$ cat src/rtl/ln_seq_ctrl_pkg.sv
// Shared types and constants for the ln-stage sequencer: state encoding,
// fixed-point reference constants and small helper functions.
package ln_seq_ctrl_pkg;

    localparam logic [1:0] ST_IDLE = 2'd0;
    localparam logic [1:0] ST_ARM  = 2'd1;
    localparam logic [1:0] ST_RUN  = 2'd2;
    localparam logic [1:0] ST_DONE = 2'd3;

    typedef enum logic [1:0] {
        IDLE = ST_IDLE,
        ARM  = ST_ARM,
        RUN  = ST_RUN,
        DONE = ST_DONE
    } state_e;

    localparam logic [31:0] Q4_28_ONE = 32'h1000_0000;
    localparam logic [31:0] LN2_Q2_30 = 32'h2C5C_85FD;

    function automatic int timer_width(input int arm_cycles, input int timeout_cycles);
        int max_v;
        max_v = (arm_cycles > timeout_cycles) ? arm_cycles : timeout_cycles;
        return (max_v > 2) ? $clog2(max_v) : 1;
    endfunction

    // Integer part of a 4.28 value is zero when the sum is below 1.0.
    function automatic logic range_err(input logic [3:0] int_bits);
        return (int_bits == 4'd0);
    endfunction

endpackage

$ cat src/rtl/ln_seq_ctrl_if.sv
// Handshake bundle between the adder tree, the ln datapath and the subtractor,
// as seen by the sequencer (slave) and its environment (master).
interface ln_seq_ctrl_if #(parameter int DATA_SIZE = 32);

    logic [DATA_SIZE-1:0] sum_data_i;
    logic                 sum_valid_i;
    logic                 sum_ready_o;
    logic                 flush_i;
    logic                 ln_reset_n_o;
    logic [DATA_SIZE-1:0] ln_data_o;
    logic                 ln_data_valid_o;
    logic [DATA_SIZE-1:0] ln_result_i;
    logic                 ln_result_valid_i;
    logic [DATA_SIZE-1:0] result_o;
    logic                 result_valid_o;
    logic                 result_ready_i;
    logic                 err_o;
    logic                 busy_o;

    modport slave (
        input  sum_data_i, sum_valid_i, flush_i, ln_result_i, ln_result_valid_i, result_ready_i,
        output sum_ready_o, ln_reset_n_o, ln_data_o, ln_data_valid_o, result_o, result_valid_o,
               err_o, busy_o
    );

    modport master (
        output sum_data_i, sum_valid_i, flush_i, ln_result_i, ln_result_valid_i, result_ready_i,
        input  sum_ready_o, ln_reset_n_o, ln_data_o, ln_data_valid_o, result_o, result_valid_o,
               err_o, busy_o
    );

endinterface

$ cat src/rtl/ln_seq_ctrl_timer.sv
// Loadable down-counter shared by the arm delay and the run watchdog;
// saturates at zero and reports when it gets there.
module ln_seq_timer #(
    parameter int WIDTH = 6
) (
    input  logic             clock_i,
    input  logic             reset_n_i,
    input  logic             i_load,
    input  logic [WIDTH-1:0] i_load_val,
    input  logic             i_dec,
    output logic             o_zero
);

    logic [WIDTH-1:0] r_count;

    // Count register: load has priority over decrement.
    always_ff @(posedge clock_i) begin
        if (!reset_n_i) begin
            r_count <= '0;
        end else if (i_load) begin
            r_count <= i_load_val;
        end else if (i_dec && (r_count != '0)) begin
            r_count <= r_count - WIDTH'(1);
        end else begin
            r_count <= r_count;
        end
    end

    assign o_zero = (r_count == '0);

endmodule

$ cat src/rtl/ln_seq_ctrl.sv
// Sequencer around the one-shot ln datapath: range-check, re-arm, run, hand off.
// Optional run watchdog enabled by defining LN_TIMEOUT_EN.
module ln_seq_ctrl
    import ln_seq_ctrl_pkg::*;
#(
    parameter int DATA_SIZE      = 32,
    parameter int ARM_CYCLES     = 2,
    parameter int TIMEOUT_CYCLES = 64
) (
    input  logic          clock_i,
    input  logic          reset_n_i,
    ln_seq_ctrl_if.slave  bus
);

    localparam int TW = timer_width(ARM_CYCLES, TIMEOUT_CYCLES);

    state_e               r_state;
    state_e               w_state_nxt;
    logic                 r_sum_ready;
    logic                 r_ln_reset_n;
    logic                 r_ln_dv;
    logic                 r_result_valid;
    logic                 r_err;
    logic                 r_busy;
    logic [DATA_SIZE-1:0] r_sum;
    logic [DATA_SIZE-1:0] r_result;

    logic                 w_tmr_load;
    logic [TW-1:0]        w_tmr_val;
    logic                 w_tmr_dec;
    logic                 w_tmr_zero;
    logic                 w_sum_latch;
    logic                 w_res_cap;
    logic [DATA_SIZE-1:0] w_res_val;
    logic                 w_err_val;

    ln_seq_timer #(.WIDTH(TW)) u_timer (
        .clock_i    (clock_i),
        .reset_n_i  (reset_n_i),
        .i_load     (w_tmr_load),
        .i_load_val (w_tmr_val),
        .i_dec      (w_tmr_dec),
        .o_zero     (w_tmr_zero)
    );

    // Next-state logic plus timer, sum-latch and result-capture controls.
    always_comb begin
        w_state_nxt = r_state;
        w_tmr_load  = 1'b0;
        w_tmr_val   = '0;
        w_tmr_dec   = 1'b0;
        w_sum_latch = 1'b0;
        w_res_cap   = 1'b0;
        w_res_val   = '0;
        w_err_val   = 1'b0;
        case (r_state)
            IDLE: begin
                if (bus.sum_valid_i && r_sum_ready) begin
                    w_sum_latch = 1'b1;
                    if (range_err(bus.sum_data_i[DATA_SIZE-1 -: 4])) begin
                        w_state_nxt = DONE;
                        w_res_cap   = 1'b1;
                        w_err_val   = 1'b1;
                    end else begin
                        w_state_nxt = ARM;
                        w_tmr_load  = 1'b1;
                        w_tmr_val   = TW'(ARM_CYCLES - 1);
                    end
                end else begin
                    w_state_nxt = IDLE;
                end
            end
            ARM: begin
                if (w_tmr_zero) begin
                    w_state_nxt = RUN;
`ifdef LN_TIMEOUT_EN
                    w_tmr_load  = 1'b1;
                    w_tmr_val   = TW'(TIMEOUT_CYCLES - 1);
`endif
                end else begin
                    w_tmr_dec = 1'b1;
                end
            end
            RUN: begin
                if (bus.ln_result_valid_i) begin
                    w_state_nxt = DONE;
                    w_res_cap   = 1'b1;
                    w_res_val   = bus.ln_result_i;
`ifdef LN_TIMEOUT_EN
                end else if (w_tmr_zero) begin
                    // ln never normalised its input: report a timeout error.
                    w_state_nxt = DONE;
                    w_res_cap   = 1'b1;
                    w_err_val   = 1'b1;
                end else begin
                    w_tmr_dec = 1'b1;
                end
`else
                end else begin
                    w_state_nxt = RUN;
                end
`endif
            end
            DONE: begin
                if (r_result_valid && bus.result_ready_i) begin
                    w_state_nxt = IDLE;
                end else begin
                    w_state_nxt = DONE;
                end
            end
            default: begin
                w_state_nxt = IDLE;
            end
        endcase
    end

    // State and registered outputs; flush overrides every transition.
    always_ff @(posedge clock_i) begin
        if (!reset_n_i) begin
            r_state        <= IDLE;
            r_sum_ready    <= 1'b0;
            r_ln_reset_n   <= 1'b0;
            r_ln_dv        <= 1'b0;
            r_result_valid <= 1'b0;
            r_err          <= 1'b0;
            r_busy         <= 1'b0;
            r_sum          <= '0;
            r_result       <= '0;
        end else if (bus.flush_i) begin
            r_state        <= IDLE;
            r_sum_ready    <= 1'b1;
            r_ln_reset_n   <= 1'b0;
            r_ln_dv        <= 1'b0;
            r_result_valid <= 1'b0;
            r_err          <= 1'b0;
            r_busy         <= 1'b0;
            r_sum          <= r_sum;
            r_result       <= '0;
        end else begin
            r_state        <= w_state_nxt;
            r_sum_ready    <= (w_state_nxt == IDLE);
            r_ln_reset_n   <= (w_state_nxt == RUN);
            r_ln_dv        <= (w_state_nxt == RUN);
            r_result_valid <= (w_state_nxt == DONE);
            r_busy         <= (w_state_nxt != IDLE);
            if (w_sum_latch) begin
                r_sum <= bus.sum_data_i;
            end else begin
                r_sum <= r_sum;
            end
            if (w_res_cap) begin
                r_result <= w_res_val;
                r_err    <= w_err_val;
            end else if (w_state_nxt == IDLE) begin
                r_result <= '0;
                r_err    <= 1'b0;
            end else begin
                r_result <= r_result;
                r_err    <= r_err;
            end
        end
    end

    assign bus.sum_ready_o     = r_sum_ready;
    assign bus.ln_reset_n_o    = r_ln_reset_n;
    assign bus.ln_data_o       = r_sum;
    assign bus.ln_data_valid_o = r_ln_dv;
    assign bus.result_o        = r_result;
    assign bus.result_valid_o  = r_result_valid;
    assign bus.err_o           = r_err;
    assign bus.busy_o          = r_busy;

endmodule

$ cat src/flat_wrapper.sv
// flat-port wrapper written by rule: the top's interface ports become plain ports
module ln_seq_ctrl_flat import ln_seq_ctrl_pkg::*;
#(
    parameter int DATA_SIZE      = 32,
    parameter int ARM_CYCLES     = 2,
    parameter int TIMEOUT_CYCLES = 64
)
  (clock_i, reset_n_i, bus_sum_data_i, bus_sum_valid_i, bus_flush_i, bus_ln_result_i, bus_ln_result_valid_i, bus_result_ready_i, bus_sum_ready_o, bus_ln_reset_n_o, bus_ln_data_o, bus_ln_data_valid_o, bus_result_o, bus_result_valid_o, bus_err_o, bus_busy_o);
  ln_seq_ctrl_if #(.DATA_SIZE(DATA_SIZE)) bus_i ();
  input  logic clock_i;
  input  logic reset_n_i;
  input wire logic [$bits(bus_i.sum_data_i)-1:0] bus_sum_data_i;
  input wire logic [$bits(bus_i.sum_valid_i)-1:0] bus_sum_valid_i;
  input wire logic [$bits(bus_i.flush_i)-1:0] bus_flush_i;
  input wire logic [$bits(bus_i.ln_result_i)-1:0] bus_ln_result_i;
  input wire logic [$bits(bus_i.ln_result_valid_i)-1:0] bus_ln_result_valid_i;
  input wire logic [$bits(bus_i.result_ready_i)-1:0] bus_result_ready_i;
  output wire logic [$bits(bus_i.sum_ready_o)-1:0] bus_sum_ready_o;
  output wire logic [$bits(bus_i.ln_reset_n_o)-1:0] bus_ln_reset_n_o;
  output wire logic [$bits(bus_i.ln_data_o)-1:0] bus_ln_data_o;
  output wire logic [$bits(bus_i.ln_data_valid_o)-1:0] bus_ln_data_valid_o;
  output wire logic [$bits(bus_i.result_o)-1:0] bus_result_o;
  output wire logic [$bits(bus_i.result_valid_o)-1:0] bus_result_valid_o;
  output wire logic [$bits(bus_i.err_o)-1:0] bus_err_o;
  output wire logic [$bits(bus_i.busy_o)-1:0] bus_busy_o;
  assign bus_i.sum_data_i = bus_sum_data_i;
  assign bus_i.sum_valid_i = bus_sum_valid_i;
  assign bus_i.flush_i = bus_flush_i;
  assign bus_i.ln_result_i = bus_ln_result_i;
  assign bus_i.ln_result_valid_i = bus_ln_result_valid_i;
  assign bus_i.result_ready_i = bus_result_ready_i;
  assign bus_sum_ready_o = bus_i.sum_ready_o;
  assign bus_ln_reset_n_o = bus_i.ln_reset_n_o;
  assign bus_ln_data_o = bus_i.ln_data_o;
  assign bus_ln_data_valid_o = bus_i.ln_data_valid_o;
  assign bus_result_o = bus_i.result_o;
  assign bus_result_valid_o = bus_i.result_valid_o;
  assign bus_err_o = bus_i.err_o;
  assign bus_busy_o = bus_i.busy_o;
  ln_seq_ctrl #(.DATA_SIZE(DATA_SIZE), .ARM_CYCLES(ARM_CYCLES), .TIMEOUT_CYCLES(TIMEOUT_CYCLES)) u_core (.clock_i(clock_i), .reset_n_i(reset_n_i), .bus(bus_i));
endmodule
$ cat config.mk
export PLATFORM = ihp-sg13g2
export DESIGN_NAME = ln_seq_ctrl_flat
export DESIGN_NICKNAME = d
export VERILOG_FILES = /design/src/rtl/ln_seq_ctrl_pkg.sv /design/src/rtl/ln_seq_ctrl_if.sv /design/src/rtl/ln_seq_ctrl_timer.sv /design/src/rtl/ln_seq_ctrl.sv /design/src/flat_wrapper.sv
export SDC_FILE = /design/constraint.sdc
export NUM_CORES = 1
export LEC_CHECK = 0
export ABC_CLOCK_PERIOD_IN_PS = 1400
export BUFFER_PORTS_ARGS = -buffer_cell sg13g2_buf_2
export CORE_ASPECT_RATIO = 2
export CORE_MARGIN = 25
export CORE_UTILIZATION = 51
export DETAILED_ROUTE_END_ITERATION = 8
export GPL_TIMING_DRIVEN = 0
export HOLD_SLACK_MARGIN = 0.06
export PLACE_DENSITY = 0.82
export SLEW_MARGIN = 5
export SYNTH_ARGS = -nofsm -noshare
export SYNTH_HDL_FRONTEND = slang
export SYNTH_HIERARCHICAL = 1
export SYNTH_SLANG_ARGS = --single-unit
$ cat constraint.sdc
create_clock -name clock_i -period 1.4 [get_ports clock_i]
set_input_delay 0.14 -clock clock_i [delete_from_list [all_inputs] [get_ports clock_i]]
set_output_delay 0.14 -clock clock_i [all_outputs]
set_load 0.01 [all_outputs]
==> metrics, run 1 <==
WL Metal4=185 µm; CTS tree=done; synth warn=5; Final setup viols=0; DRT Metal2 WL=8.712 mm; Synth Area per Inst=21.83 µm²; Crit path arrival time=1.55 ns; Initial Utilization=52.62%; row count=41; CTS Buf Count=17; Diodes inserted=0; max-slew violations=0; Die Y=208.7 µm; clock latency on the worst-skew pair=0.29 ns; initial antenna violation count=0; post-synth top area share=58.76%; final-report hold violation count=0; layout cell share with drive strength beyond 1=32.57%; DRT Pass-1 Iters=4; tapcells inserted=0; Worst Path Required=1.57 ns; # H-tree levels=4; Critical Path End Type=flop; peak supply drop=7.745 mV; largest net degree at the start of global routing=17; Yosys cell types=33; CP startpoint kind=input port; synthesis-stage register bit count=77; top sig layer=Metal4; most common cell after layout, fill and taps aside=buf_2; critical-path maximum fanout=8; vias per cell=4.809; most frequent cells in the layout=buf_2 (139), tiehi (77), dfrbpq_1 (76), and2_1 (66), a21o_1 (32); Mapped Cells=294; GR Overflow Total=0; Die X=129.3 µm; I/O Buffers=139; detailed placer's ending HPWL=11.84 mm; Metal3 Routed Length=5.926 mm; fin crit share=98.38%; post-route DRC violation count=0; drt total wl=14.82 mm; PD cells=611.3 nW/µm²; CTS Buffer Depth=2; max-fanout violation count=1; Hold/Removal Path Class=input port to flop; critical hold path startpoint=bus_ln_result_i[0]; area leader, netlist=dfrbpq_1; FMAX=726.0 MHz; Leak Pwr=0.2564 µW; Iteration-0 DRC Markers=103; post-route setup TNS=0 ns; first-pass GRT wire length=22.01 mm; Least-Margin Pin Slew=0.2491 ns; root buffer cell=buf_8; # Max-Cap Violations=0; clk_skew=0.002968 ns; Worst Path Class, Setup=input port to flop; post-layout minimum cycle time=1.377 ns; vias in the first global route=2982; RePlAce Congestion=0.5610; die area=26990 µm²; Antenna Nets Post-Route=0; Top Ports=140; Vias=2746; post-synthesis sequential area ratio=58.76%; CTS clk-pin slew, worst paths=0.03 ns; Final Net Count=640; reg2reg start=u_core/r_state[1]; Slew HR=90.07%; Crit. Startpoint=bus_flush_i; failing checks=max-fanout violations; Synth-to-Final Area Change=48.64%; core footprint=12200 µm²; outcome=finished with violations; Mapped Area=6419 µm²; clock sink total=77; Core Util, Final=78.21%; WL/cell=25.96 µm; synth top area cells=dfrbpq_1 (59%), and2_1 (9.3%), mux2_1 (8.5%); GRT Total Usage=7.751%
## synth_stat cells, drive strengths merged
master / number
inv: 3
and3: 2
and2: 66
tielo: 1
a21o: 32
nand2: 2
mux2: 32
nor2: 6
nand2b: 4
nand4: 1
nor2b: 10
a221oi: 2
o21ai: 6
tiehi: 2
nor4: 4
nor3: 5
dfrbpq: 77
nand3: 2
or2: 2
or4: 1
a21oi: 14
nand3b: 2
buf: 16
a22oi: 2
## critical path, cell delays in order
cell           delay [ns]
dlygate4sd3_1        0.36
buf_2                0.10
nand2b_2             0.16
a221oi_1             0.17
buf_1                0.13
and3_1               0.13
buf_8                0.10
buf_16               0.07
buf_8                0.07
a21o_1               0.10
## metal layers
layer,global-route usage (%),vias up
Metal1,-,1535
Metal2,21.19,1181
Metal3,10.92,30
Metal4,0,0
Metal5,0,-
## what timing repair did
| action | CTS | global route |
|---|---|---|
| hold buffers | 15 | 1 |
| endpoints found under the setup margin | 59 | 51 |
| setup buffers | 10 | 3 |
| pin swaps | 4 | 1 |
| resized for setup | 8 | 8 |
| cloned | 0 | 0 |
| endpoints found under the hold margin | 20 | 1 |
## cells by family after synthesis
| group | Yosys count | synth area share (%) |
|---|---|---|
| AND/OR/NAND/NOR | 107 | 16.20 |
| other | 3 | 0.3392 |
| AO/OA/AOI/OAI | 56 | 10.03 |
| buffers and inverters | 19 | 5.568 |
| multiplexers | 32 | 9.101 |
| flip-flops | 77 | 58.76 |
## final timing paths
| kind | end | slack [ns] | cells past startpoint |
|---|---|---|---|
| min reg2reg | u_core/bus.err_o | 0.30 | 2 |
| max | u_core/bus.result_o[24] | 0.02 | 10 |
| min | u_core/bus.result_o[0] | 0.07 | 3 |
| max reg2reg | u_core/bus.result_o[24] | 0.05 | 10 |
## flip-flops by register name (all words and copies together) (netlist names)
name / count
u_core/bus.busy_o: 1
u_core/bus.err_o: 1
u_core/bus.ln_data_o: 32
u_core/bus.ln_data_valid_o: 1
u_core/bus.result_o: 32
u_core/bus.result_valid_o: 1
u_core/bus.sum_ready_o: 1
u_core/r_state: 2
u_core/u_timer/r_count: 6
## metrics by stage
stage / instances / hold slack, ns / power [µW] / worst slack (ns) / cell area, µm²
floorplan: 373 / 0.2271 / 3259 / 0.2789 / 6993
global placement: 512 / 0.2864 / 3374 / 0.1123 / 8254
detailed placement: 525 / 0.2857 / 3389 / -0.2836 / 8348
CTS: 570 / 0.06023 / 5865 / 0.004173 / 9471
global route: 571 / 0.06250 / 5991 / -0.01527 / 9542
finish: 571 / 0.07427 / 5833 / 0.02262 / 9542
## layout make-up
type | count | area (µm²)
clock buffers | 17 | 749.3
clock inverters | 3 | 16.33
fillers | 462 | 2658
inverters | 3 | 16.33
plain buffers | 16 | 341.1
tie cells | 82 | 595.1
repair buffers | 178 | 1771
multi-input cells | 195 | 2279
flip-flops and latches | 77 | 3774
## where the power goes
group,switching (µW),internal [µW]
combinational,149,202
sequential,21.0,3040
clock,708,1710
total,878,4960
No activity file was read; power rests on OpenSTA's default activity.
==> inputs of run 2 (changes only) <==
Settings changed: ABC_AREA set to 1, BUFFER_PORTS_ARGS -buffer_cell sg13g2_buf_2 to -buffer_cell sg13g2_buf_4, HOLD_SLACK_MARGIN 0.06 to unset.
==> metrics, run 2 <==
vias in the first global route=3632 (+22%); area leader, netlist=dfrbpq_1; CTS Buffer Depth=2 (unchanged); initial antenna violation count=0 (unchanged); root buffer cell=buf_8; Die Y=209.5 µm (+0.40%); WHS Path Cells=3 (unchanged); most common cell after layout, fill and taps aside=buf_4; post-synth top area share=58.15% (-0.61 points); max-fanout violation count=1 (unchanged); R2R Path End=u_core/bus.result_o[26]; Mapped Area=6486 µm² (+1.0%); failing checks=max-fanout violations, negative setup slack; detailed placer's ending HPWL=13.93 mm (+18%); Worst Path Class, Setup=flop to flop; fillers=447 (-3.2%); Die X=129.7 µm (+0.32%); layout cell share with drive strength beyond 1=30.29% (-2.3 points); # H-tree levels=4 (unchanged); Iteration-0 DRC Markers=290 (+180%); critical-path maximum fanout=8 (unchanged); CTS tree=done; FF-to-FF path depth=12 (+2); outcome=finished with violations; Sequential Power Share=50.3% (-2.2 points); # placed instances=641 (+22%); top-count cell post-synth=dfrbpq_1; max-slew violations=0 (unchanged); Crit path arrival time=1.58 ns (+0.03 ns); clock sink total=77 (unchanged); Final setup viols=1 (+1); RSZ-0062 raised after global routing=yes; Synth-to-Final Area Change=60.73%; Worst Path Required=1.56 ns (about the same); die area=27180 µm² (+0.72%); CTS Buf Count=17 (unchanged); Top Ports=140 (unchanged); clk_skew=0.006777 ns (+0.003810 ns); Synth Area per Inst=16.26 µm² (-26%); synthesis-stage register bit count=77 (unchanged); Initial Utilization=52.85% (+0.23 points); GR Overflow Total=0 (unchanged); synth warn=5 (unchanged); DRT Metal2 WL=10.43 mm (+20%); Post-synth top cells=dfrbpq_1 (77), a21oi_1 (75), nand2_1 (54), inv_1 (44), nand3_1 (38); Yosys cell types=26 (-21%); critical hold path startpoint=reset_n_i; Clk pwr share=39.3% (-2.2 points); Switching Fraction=16.90% (+1.9 points); # Max-Cap Violations=0 (unchanged); CTS hold repair buffers=0 (-15); post-route DRC violation count=0 (unchanged); Vias=3636 (+32%); Psw=1044 µW (+19%); Diodes inserted=0 (unchanged); RePlAce Congestion=0.5769 (+2.8%); Top FF cell, synth=dfrbpq_1; clock latency on the worst-skew pair=0.29 ns (about the same); first-pass GRT wire length=26.91 mm (+22%); most frequent cells in the layout=buf_4 (143), tiehi (77), dfrbpq_1 (74), a21oi_1 (73), buf_1 (56); tapcells inserted=0 (unchanged); Metal3 Routed Length=6.972 mm (+18%); peak supply drop=8.000 mV (+3.3%); WHS Endpoint=u_core/u_timer/r_count[3]; post-synthesis sequential area ratio=58.15% (-0.61 points); area of the multi-input gates=2156 µm² (-5.4%); final-report hold violation count=0 (unchanged); WL Metal4=645 µm (+250%); Critical Path End Type=flop; Logic pwr share=10.4% (+4.4 points); fin cells=690 (+21%); fin crit share=101.8% (+3.4 points); worst reg-to-reg setup slack=-0.03 ns (-0.08 ns); vias per cell=5.270 (+9.6%); core footprint=12270 µm² (+0.61%); fin worst setup slack=-0.02547 ns (-0.04809 ns); Least-Margin Pin Slew=0.1826 ns (-0.06643 ns); post-layout minimum cycle time=1.425 ns (+0.04809 ns); synth top area cells=dfrbpq_1 (58%), a21oi_1 (10%), nand2_1 (6.0%); FMAX=701.5 MHz (-3.4%); PD cells=592.5 nW/µm² (-3.1%); Leak Pwr=0.2155 µW (-16%); top sig layer=Metal4; row count=41 (unchanged); Hold/Removal Path Class=input port to flop; Antenna Nets Post-Route=0 (unchanged); DRT Pass-1 Iters=4 (unchanged); Mapped Cells=399 (+36%); post-route setup TNS=-0.02547 ns (-0.02547 ns); Pint=5133 µW (+3.6%); Slew HR=92.72% (+2.6 points); largest net degree at the start of global routing=17 (unchanged); I/O Buffers=139 (unchanged); GRT Total Usage=9.014% (+1.3 points); register area=3778 µm² (about the same); drt total wl=18.05 mm (+22%); WL/cell=26.16 µm (+0.76%); reg2reg start=u_core/u_timer/r_count[0]; CP startpoint kind=flop; Final Net Count=759 (+19%); CTS clk-pin slew, worst paths=0.03 ns (about the same)
-- run 2: per-stage QoR --
| stage | utilization (%) | area [µm²] | hold WS, ns | setup slack, ns | total power [µW] |
|---|---|---|---|---|---|
| 2_1_floorplan | - | 7060 | 0.2258 | 0.1414 | 3360 |
| 3_3_place_gp | 73.95 | 9077 | 0.2788 | -0.04964 | 3586 |
| 3_5_place_dp | 75.37 | 9252 | 0.2822 | -0.2748 | 3616 |
| 4_1_cts | 83.83 | 10290 | 0.007551 | 0.0004982 | 6125 |
| 5_1_grt | 84.94 | 10430 | 0.003482 | -0.1148 | 6362 |
| 6_report | 84.94 | 10430 | 0.02585 | -0.02547 | 6177 |
-- run 2: worst max path at each step --
stage / start / endpoint / cells past startpoint
final: u_core/u_timer/r_count[0] / u_core/bus.result_o[26] / 12
after global routing: u_core/u_timer/r_count[0] / u_core/bus.result_o[26] / 12
after CTS: u_core/u_timer/r_count[1] / u_core/bus.result_o[20] / 12
after detailed placement: u_core/u_timer/r_count[0] / u_core/bus.result_o[20] / 11
after global placement: u_core/u_timer/r_count[0] / u_core/bus.result_o[21] / 10
after floorplan: u_core/u_timer/r_count[0] / u_core/bus.result_o[21] / 10
-- run 2: cell families (layout without fill, tap and decap cells) --
logic type	count (synthesis)	in the layout	synth area share, %
and+or+nand+nor	134	134	17.48
AOI/OAI and AO/OA	109	109	15.24
DFF	77	77	58.15
buffers and inverters	76	288	8.783
other	3	82	0.3357
-- run 2: power by group through the flow --
stage | clock [µW] | sequential [µW] | combinational (µW)
floorplan | 0 | 3130 | 225
global placement | 0 | 3130 | 457
detailed placement | 0 | 3130 | 486
CTS | 2450 | 3100 | 568
global route | 2560 | 3110 | 696
finish | 2430 | 3110 | 642
-- run 2: layer usage --
layer	track usage (%)	up-vias
Metal2	25.05	1657
Metal3	12.34	105
Metal5	0	-
Metal1	-	1874
Metal4	0.1653	0
-- run 2: layout make-up --
class / count / share of cell area [%]
buffer: 26 / 2.750
clock buffer: 17 / 7.188
clock inverter: 3 / 0.1566
inverter: 50 / 2.732
multi-input combinational: 243 / 20.68
sequential: 77 / 36.23
tie: 82 / 5.708
timing repair buffer: 192 / 24.56
-- run 2: timing repair --
action / CTS / global route
setup endpoints to repair: 34 / 49
cloned: 0 / 0
gates resized for setup: 11 / 21
setup buffers: 34 / 7
pin swaps: 6 / 16
hold endpoints to repair: 0 / 0
-- run 2: critical path, cell delays in order (launching register included) --
cell,delay [ns]
dfrbpq_2,0.19
nor2_2,0.08
nand4_1,0.14
buf_2,0.12
nor2_2,0.06
nand3b_1,0.10
nand2_2,0.07
nor2_2,0.07
nand2_2,0.14
buf_8,0.12
buf_16,0.07
nand3_1,0.04
a21oi_1,0.09
